### src/rtl/axis_integrate_dump_pkg.sv
// Shared widths, lane types and width helpers for the integrate-and-dump stage.
package axis_integ_pkg;

  localparam int DEF_IN_SAMPLE_WIDTH = 16;
  localparam int DEF_SAMPLES         = 16;
  localparam int DEF_ACC_LOG2        = 4;
  localparam int DEF_FRAME_LEN       = 64;

  // Worst case sum is 2^log2 * (2^in_w - 1), which always fits in in_w + log2 bits.
  function automatic int acc_width_f(input int in_w, input int log2);
    return in_w + log2;
  endfunction

  function automatic int keep_width_f(input int samples, input int acc_w);
    return (samples * acc_w + 7) / 8;
  endfunction

  localparam int DEF_ACC_WIDTH  = acc_width_f(DEF_IN_SAMPLE_WIDTH, DEF_ACC_LOG2);
  localparam int DEF_KEEP_WIDTH = keep_width_f(DEF_SAMPLES, DEF_ACC_WIDTH);

  typedef logic [DEF_IN_SAMPLE_WIDTH-1:0] in_lane_t;
  typedef logic [DEF_ACC_WIDTH-1:0]       acc_lane_t;

endpackage

### src/rtl/axis_integrate_dump_lane.sv
// One lane of the integrate-and-dump stage: masked add into a private accumulator,
// cleared when the window's final beat is accepted.
module axis_integ_lane
  import axis_integ_pkg::*;
#(
  parameter int IN_WIDTH  = DEF_IN_SAMPLE_WIDTH,
  parameter int ACC_WIDTH = DEF_ACC_WIDTH
) (
  input  logic                 CLK,
  input  logic                 reset,
  input  logic                 accept,
  input  logic                 final_beat,
  input  logic                 keep,
  input  logic [IN_WIDTH-1:0]  lane_in,
  output logic [ACC_WIDTH-1:0] sum_out
);

  logic [ACC_WIDTH-1:0] acc_q;
  logic [ACC_WIDTH-1:0] acc_d;
  logic [ACC_WIDTH-1:0] masked_s;

  always_comb begin
    if (keep) begin
      masked_s = ACC_WIDTH'(lane_in);
    end else begin
      masked_s = '0;
    end
    sum_out = acc_q + masked_s;
    acc_d   = acc_q;
    if (accept) begin
      if (final_beat) begin
        acc_d = '0;
      end else begin
        acc_d = sum_out;
      end
    end else begin
      acc_d = acc_q;
    end
  end

  always_ff @(posedge CLK) begin
    if (reset) begin
      acc_q <= '0;
    end else begin
      acc_q <= acc_d;
    end
  end

endmodule

### src/rtl/axis_integrate_dump.sv
// Per-lane integrate-and-dump with framed AXI-Stream output. Define AXIS_INTEG_TLAST_FLUSH_EN
// to let an input tlast force a partial dump that also closes the output frame.
module axis_integrate_dump
  import axis_integ_pkg::*;
#(
  parameter  int IN_SAMPLE_WIDTH = DEF_IN_SAMPLE_WIDTH,
  parameter  int SAMPLES         = DEF_SAMPLES,
  parameter  int ACC_LOG2        = DEF_ACC_LOG2,
  parameter  int FRAME_LEN       = DEF_FRAME_LEN,
  localparam int ACC_WIDTH       = acc_width_f(IN_SAMPLE_WIDTH, ACC_LOG2),
  localparam int KEEP_WIDTH      = keep_width_f(SAMPLES, ACC_WIDTH)
) (
  input  logic                           CLK,
  input  logic                           reset,
  input  logic                           s_axis_tvalid,
  output logic                           s_axis_tready,
  input  logic [SAMPLES*IN_SAMPLE_WIDTH-1:0] s_axis_tdata,
  input  logic [SAMPLES-1:0]             s_axis_tkeep,
  input  logic                           s_axis_tlast,
  input  logic [ACC_LOG2:0]              integ_len,
  output logic [SAMPLES*ACC_WIDTH-1:0]   m_axis_tdata,
  output logic [KEEP_WIDTH-1:0]          m_axis_tkeep,
  output logic                           m_axis_tlast,
  output logic                           m_axis_tvalid,
  input  logic                           m_axis_tready
);

  localparam int LW = ACC_LOG2 + 1;
  localparam int FW = (FRAME_LEN > 1) ? $clog2(FRAME_LEN) : 1;
  localparam logic [LW-1:0] LEN_MAX    = LW'(2 ** ACC_LOG2);
  localparam logic [FW-1:0] FRAME_LAST = FW'(FRAME_LEN - 1);

  logic [LW-1:0]                len_q, len_d;
  logic [LW-1:0]                beat_cnt_q, beat_cnt_d;
  logic [FW-1:0]                frame_cnt_q, frame_cnt_d;
  logic                         m_valid_q, m_valid_d;
  logic                         m_last_q, m_last_d;
  logic [SAMPLES*ACC_WIDTH-1:0] m_data_q, m_data_d;
  logic [KEEP_WIDTH-1:0]        m_keep_q, m_keep_d;

  logic [LW-1:0]                len_in_s;
  logic [LW-1:0]                cur_len_s;
  logic                         flush_s;
  logic                         final_pos_s;
  logic                         accept_s;
  logic                         frame_end_s;
  logic [SAMPLES*ACC_WIDTH-1:0] sums_s;

`ifdef AXIS_INTEG_TLAST_FLUSH_EN
  assign flush_s = s_axis_tlast;
`else
  logic unused_tlast_s;
  assign unused_tlast_s = s_axis_tlast;
  assign flush_s        = 1'b0;
`endif

  // Window length for a window starting now, and whether the presented beat closes the window.
  always_comb begin
    if (integ_len == '0) begin
      len_in_s = LW'(1);
    end else if (integ_len > LEN_MAX) begin
      len_in_s = LEN_MAX;
    end else begin
      len_in_s = integ_len;
    end
    if (beat_cnt_q == '0) begin
      cur_len_s = len_in_s;
    end else begin
      cur_len_s = len_q;
    end
    final_pos_s = (beat_cnt_q == (cur_len_s - LW'(1))) || flush_s;
    frame_end_s = flush_s || (frame_cnt_q == FRAME_LAST);
  end

  // A final beat needs the output register free; other beats only touch the accumulators.
  assign s_axis_tready = !reset && (!final_pos_s || !m_valid_q || m_axis_tready);
  assign accept_s      = s_axis_tvalid && s_axis_tready;

  for (genvar i = 0; i < SAMPLES; i++) begin : g_lane
    axis_integ_lane #(
      .IN_WIDTH  (IN_SAMPLE_WIDTH),
      .ACC_WIDTH (ACC_WIDTH)
    ) u_lane (
      .CLK        (CLK),
      .reset      (reset),
      .accept     (accept_s),
      .final_beat (final_pos_s),
      .keep       (s_axis_tkeep[i]),
      .lane_in    (s_axis_tdata[i*IN_SAMPLE_WIDTH +: IN_SAMPLE_WIDTH]),
      .sum_out    (sums_s[i*ACC_WIDTH +: ACC_WIDTH])
    );
  end

  always_comb begin
    len_d       = len_q;
    beat_cnt_d  = beat_cnt_q;
    frame_cnt_d = frame_cnt_q;
    m_data_d    = m_data_q;
    m_keep_d    = m_keep_q;
    m_last_d    = m_last_q;
    if (m_valid_q && m_axis_tready) begin
      m_valid_d = 1'b0;
    end else begin
      m_valid_d = m_valid_q;
    end
    if (accept_s) begin
      if (beat_cnt_q == '0) begin
        len_d = len_in_s;
      end else begin
        len_d = len_q;
      end
      if (final_pos_s) begin
        beat_cnt_d = '0;
        m_valid_d  = 1'b1;
        m_data_d   = sums_s;
        m_keep_d   = '1;
        m_last_d   = frame_end_s;
        if (frame_end_s) begin
          frame_cnt_d = '0;
        end else begin
          frame_cnt_d = frame_cnt_q + FW'(1);
        end
      end else begin
        beat_cnt_d = beat_cnt_q + LW'(1);
      end
    end else begin
      beat_cnt_d = beat_cnt_q;
    end
  end

  always_ff @(posedge CLK) begin
    if (reset) begin
      len_q       <= '0;
      beat_cnt_q  <= '0;
      frame_cnt_q <= '0;
      m_valid_q   <= 1'b0;
      m_last_q    <= 1'b0;
      m_data_q    <= '0;
      m_keep_q    <= '0;
    end else begin
      len_q       <= len_d;
      beat_cnt_q  <= beat_cnt_d;
      frame_cnt_q <= frame_cnt_d;
      m_valid_q   <= m_valid_d;
      m_last_q    <= m_last_d;
      m_data_q    <= m_data_d;
      m_keep_q    <= m_keep_d;
    end
  end

  assign m_axis_tvalid = m_valid_q;
  assign m_axis_tlast  = m_last_q;
  assign m_axis_tdata  = m_data_q;
  assign m_axis_tkeep  = m_keep_q;

endmodule

### config.mk
export PLATFORM = ihp-sg13g2
export DESIGN_NAME = axis_integrate_dump
export DESIGN_NICKNAME = d
export VERILOG_FILES = /design/src/rtl/axis_integrate_dump_pkg.sv /design/src/rtl/axis_integrate_dump_lane.sv /design/src/rtl/axis_integrate_dump.sv
export SDC_FILE = /design/constraint.sdc
export NUM_CORES = 2
export LEC_CHECK = 0
export BUFFER_PORTS_ARGS = -buffer_cell sg13g2_buf_4
export CAP_MARGIN = 10
export CORE_ASPECT_RATIO = 1.2
export CORE_MARGIN = 35
export CORE_UTILIZATION = 50
export CTS_CLUSTER_SIZE = 4
export DETAILED_ROUTE_END_ITERATION = 8
export HOLD_SLACK_MARGIN = 0.1
export PLACE_DENSITY = 0.74
export SLEW_MARGIN = 20
export SYNTH_ARGS = -nofsm -noshare
export SYNTH_HDL_FRONTEND = slang
export SYNTH_SLANG_ARGS = --single-unit
### constraint.sdc
create_clock -name CLK -period 3 [get_ports CLK]
set_clock_uncertainty 0.1 [all_clocks]
set_input_delay 0.45 -clock CLK [delete_from_list [all_inputs] [get_ports CLK]]
set_output_delay 0.45 -clock CLK [all_outputs]
set_load 0.005 [all_outputs]
-- Word level (Yosys, flattened, before mapping)
Index checks and enable logic that the tools add are counted.
W data, S select, Z words.
- word-level logic and storage cells: 96
- bits of input ports: 282
- flip-flop bits (word level): 659
- output and inout port bits: 363
- order comparisons: 1
- equal/unequal tests: 2
- multiplexer cells: 40
- reduce and logical (&&, ||, !) cells: 11
- add/sub/neg operators: 19
- operators with widths (operator ; count):
    $add A20 B16 Y20 ; 16
    $mux W20 ; 16
    $mux W16 ; 16
    $mux W5 ; 4
    $logic_not A5 Y1 ; 2
    $add A6 B1 Y6 const B ; 1
    $eq A6 B6 Y1 const B ; 1
    $mux W6 ; 1
    $add A5 B1 Y5 const B ; 1
    $eq A5 B5 Y1 ; 1
    $gt A5 B5 Y1 const B ; 1
    $sub A5 B1 Y5 const B ; 1
    $logic_and A1 B1 Y1 ; 3
    $logic_not A1 Y1 ; 3
    $mux W1 ; 3
    $logic_or A1 B1 Y1 ; 2
    $reduce_and A2 Y1 ; 1

-- Logic depth before layout (Yosys ltp)
- depth in word-level cells: 12
- mapped depth: 22
- mapped depth without buffers: 14

-- By module
A second synthesis with hierarchy kept.
- cells, all modules: 7017
- area, all modules: 99413.2 µm²
- by module, submodules not included (module ; cells an instance ; sequential area each (µm²) ; times used ; area an instance (µm²)):
    axis_integ_lane ; 333 ; 979.8 ; 16 ; 4250.5
    axis_integrate_dump ; 1689 ; 16607.2 ; 1 ; 31405.3

-- Worst setup path after synthesis
Ideal clock, no wire load.
- kind: input to register
- start: input port s_axis_tdata[80]
- end: register m_data_q[116], in the netlist m_axis_tdata[116]
- arrival: 2.493 ns
- data required time: 2.766 ns
- slack: 0.273 ns
- library setup time: 0.134 ns
- stages on the path: 21
- path buffers: 7
- cells stage by stage: and2_1 buf_4 a221oi_1 o21ai_1 buf_1 a221oi_1 nand3b_1 buf_8 a22oi_1 buf_4 o21ai_1 nand3_1 buf_1 a221oi_1 o21ai_1 buf_4 nand3_1 buf_8 and4_1 nor4_1 nand4_1
- longest elaborated chain between the ends: 2
- ends and longest elaborated chain (what ; line ; text):
    from (decl) ; axis_integrate_dump.sv:17 ; input logic [SAMPLES*IN_SAMPLE_WIDTH-1:0] s_axis_tdata,
    $mux W16 ; axis_integrate_dump_lane.sv:23 ; if (keep) begin
    $add A20 B16 Y20 ; axis_integrate_dump_lane.sv:28 ; sum_out = acc_q + masked_s;
    to (signal assigned) ; axis_integrate_dump.sv:146 ; m_data_q <= m_data_d;
    to (decl) ; axis_integrate_dump.sv:38 ; logic [SAMPLES*ACC_WIDTH-1:0] m_data_q, m_data_d;
No other way between the ends.
A chain may end at the register's enable or synchronous reset.

-- Worst setup path after layout
- start: register g_lane[5].u_lane.acc_q[0]
- end: register g_lane[5].u_lane.acc_q[14]
- longest elaborated chain between the ends: 2
- ends and longest elaborated chain (what ; line ; text):
    from (decl) ; axis_integrate_dump_lane.sv:18 ; logic [ACC_WIDTH-1:0] acc_q;
    from (signal assigned) ; axis_integrate_dump_lane.sv:43 ; acc_q <= '0;
    from (signal assigned) ; axis_integrate_dump_lane.sv:45 ; acc_q <= acc_d;
    $add A20 B16 Y20 ; axis_integrate_dump_lane.sv:28 ;
    $mux W20 ; axis_integrate_dump_lane.sv:31 ; if (final_beat) begin
No other way between the ends.

==> results_dict.tcl <==
set metrics [dict create \
    status "finished with violations" \
    violations "fanout limit" \
    post_dp_cell_area_sq_um 97000 \
    final_cell_mix "731 x o21ai_1, 659 x dfrbpq_1, 659 x tiehi, 651 x buf_4, 628 x nor2_1" \
    layout.nets 7823 \
    clockBufferDepth 4 \
    cp-start-kind "flip-flop" \
    via_per_inst 6.07 \
    htreeDepth 5 \
    syn_to_final_growth_pct 25.2 \
    r2r_start "g_lane[5].u_lane.acc_q[0]" \
    setup_viol 0 \
    synthesis.area_sq_um 85500 \
    cts_tree "done" \
    max_cap_violations 0 \
    place_congestion 0.582 \
    grt_pass1_wl_mm 321 \
    antenna_cells 0 \
    p_comb_share_pct 8.2 \
    crit_path_frequent_cell "a221oi_1" \
    reg2reg_setup_slack_ns 0.16 \
    hold_viol_final 0 \
    netSwitchingFraction_pct 18.9 \
    crit_slowest_cell "nor4_1" \
    cts_num_sinks 659 \
    io_buffers 643 \
    tapCellCount 0 \
    maxSlewHeadroom_pct 80.4 \
    antenna_found_initial 0 \
    ant_nets 0 \
    hold_start "m_axis_tdata[257]" \
    clk_latency_ns 0.42 \
    switchingPower_w 0.00552 \
    r2r_cells 15 \
    seq_power_share_pct 42.3 \
    powerDensity_nw_per_um2 273 \
    ioPinCount 645 \
    yosys_warnings 1 \
    fin_crit_sh_pct 94.8 \
    regArea_sq_um 32300 \
    multi_input_area_sq_um 44600 \
    reg2reg_to "g_lane[5].u_lane.acc_q[14]" \
    numCtsBuffers 214 \
    ys_ff_latch 659 \
    dp_hpwl_mm 174 \
    required_ns 3.20 \
    num_rows 119 \
    final.setup.tns_ns 0 \
    critical_path_class "reg -> reg" \
    drt_wl_total_mm 218 \
    clk_pin_slew_worst_paths_ns 0.02 \
    placed_cells_incl_taps 7305 \
    hold_ws_ns 0.185 \
    p_int_w 0.0237 \
    dieArea_sq_um 234000 \
    clockPowerShare_pct 49.5 \
    maxSlewViolCount 0 \
    fp.dieH_um 523 \
    min_to "m_axis_tdata[257]" \
    start_util_pct 50.4 \
    end_kind "flip-flop" \
    whs_path_depth 2 \
    mostFrequentLayoutCell "o21ai_1" \
    peakVddDrop_v 0.00847 \
    track_usage_pct 11.5 \
    timing.fmax_mhz 352 \
    netlist_instances 6382 \
    slowest_delay_ns 0.34 \
    hold_class "reg -> reg" \
    grt_pass1_vias 44100 \
    synth_seq_area_share_pct 37.7 \
    wl_per_cell_um 28.9 \
    synth_compound_area_share_pct 18.6 \
    cp_cell_sequence "and2_1 > a221oi_1 > buf_1 > o21ai_1 > a221oi_1 > nand3b_1 > a221oi_1 > nor4_1 > nor4_1 > o21ai_1 > a21o_1 > a21oi_1 > mux2_1 > a21o_1 > mux2_1" \
    route.vias.total 45800 \
    root_buffer "buf_16" \
    power_leakage_nw 4690 \
    synth-simple-area-share_pct 24.3 \
    period_minus_slack_ns 2.84 \
    drt_first_pass_iters 5 \
    fp.coreArea_sq_um 170000 \
    crit_arrival_ns 3.04 \
    stdcell_count 7545 \
    nFillCells 8673 \
    drv_fanout 1 \
    drc 0 \
    drtIter0Drc 2885 \
    grt_max_degree 17 \
    syn_avg_cell_area_sq_um 13.4 \
    stdcell_area_sq_um 107000 \
    tightestPinTransition_ns 0.491 \
    overflow 0 \
    synthMuxAreaShare_pct 0.827 \
    die_w_um 448 \
    synth.distinct_cells 34 \
    layout-drive-gt1-share_pct 13.0 \
    path_max_fanout 4 \
    synth_xor_area_share_pct 8.43 \
    synth_comb_area_leader "simple AND/OR/NAND/NOR gates" \
]
-- synth_stat cells --
cell      instances  share of area [%]
nor4_2            3              0.076
or3_1            36               0.53
and4_1           12               0.20
nand4_1          66               0.84
a22oi_1         251                3.2
or2_1            67               0.71
nand2b_1         71               0.75
or4_1             8               0.14
nor2b_1          61               0.65
dfrbpq_1        659                 38
nor2_2            1              0.013
nor2_1          629                5.3
nor3_2            1              0.019
a21oi_2           6               0.10
o21ai_1         731                7.8
nand3_1         468                5.0
inv_1           194                1.2
buf_4            29               0.49
and2_1          134                1.4
a221oi_1         72                1.2
nor3_1          172                1.8
buf_2           176                1.9
and3_1           44               0.65
a21oi_1         353                3.7
xor2_1          225                3.8
mux2_1           39               0.83
buf_8             3              0.083
a21o_1          174                2.6
nand2_1         571                4.8
xnor2_1         272                4.6
buf_1           760                6.4
tiehi             1             0.0085
nor4_1           37               0.47
nand3b_1         56               0.83
-- timing repair --
action	4_1_cts	5_1_grt
endpoints found under the setup margin	119	86
gates cloned	0	0
hold endpoints to repair	1	0
hold buffers	1	0
gates resized for setup	2	3
setup buffers	0	19
pin swaps	0	10
-- area by class of cell --
| type | count | share of cell area (%) |
|---|---|---|
| Sequential cell | 659 | 30.2 |
| Clock inverter | 1 | 0.00508 |
| Timing Repair Buffer | 1253 | 13.4 |
| Clock buffer | 219 | 9.28 |
| Tie cell | 659 | 4.47 |
| Inverter | 194 | 0.986 |
| Multi-Input combinational cell | 4560 | 41.7 |
-- registers in the layout, summed over array words and instances, names as in the netlist --
name / count
frame_cnt_q: 6
m_axis_tlast: 1
m_axis_tkeep: 1
g_lane.u_lane.acc_q: 320
m_axis_tdata: 320
len_q: 5
m_axis_tvalid: 1
beat_cnt_q: 5
-- per-layer routing --
metal	track usage [%]	vias to the layer above	routed length, um	part of all wire [%]
Metal4	0.196	17	7770	3.6
Metal1	-	23600	-	-
Metal3	18.6	1272	96700	44
Metal5	0.0244	-	184	0.084
Metal2	28.2	20900	113000	52
-- through the flow --
stage	util, %	power [W]	worst slack [ns]
detailed placement	57.1	0.0148	-0.208
global route	63.1	0.0300	-0.00171
finish	63.1	0.0293	0.157
global placement	57.1	0.0147	-0.116
CTS	63.0	0.0293	0.140
floorplan	-	0.0140	0.273
-- worst max path at each step --
stage	from	to
4_1_cts	g_lane[14].u_lane.acc_q[1]	g_lane[14].u_lane.acc_q[18]
2_1_floorplan	s_axis_tdata[80]	m_axis_tdata[116]
6_report	g_lane[5].u_lane.acc_q[0]	g_lane[5].u_lane.acc_q[14]
3_3_place_gp	integ_len[1]	g_lane[1].u_lane.acc_q[0]
5_1_grt	g_lane[5].u_lane.acc_q[1]	g_lane[5].u_lane.acc_q[18]
3_5_place_dp	beat_cnt_q[2]	g_lane[4].u_lane.acc_q[4]
-- critical path: cells and delay by family, from the launching register on --
family	cells	cell delay, ns
and+or+nand+nor	4	0.83
AOI/OAI and AO/OA	8	1.15
DFF	1	0.21
buffers and inverters	1	0.11
muxes	2	0.32
-- logic make-up after synthesis --
family	after synthesis
AOI/OAI and AO/OA	1587
xor gates and xnor gates	497
buffers and inverters	1162
DFF	659
muxes	39
other	1
and+or+nand+nor	2437
-- power by group through the flow --
stage / Clock [W] / Combinational [W] / Sequential [W]
after floorplan: 0 / 0.00169 / 0.0123
after global routing: 0.0150 / 0.00264 / 0.0124
after CTS: 0.0145 / 0.00236 / 0.0124
after global placement: 0 / 0.00229 / 0.0125
final: 0.0145 / 0.00239 / 0.0124
after detailed placement: 0 / 0.00234 / 0.0125
No activity file was read; power rests on OpenSTA's default activity.
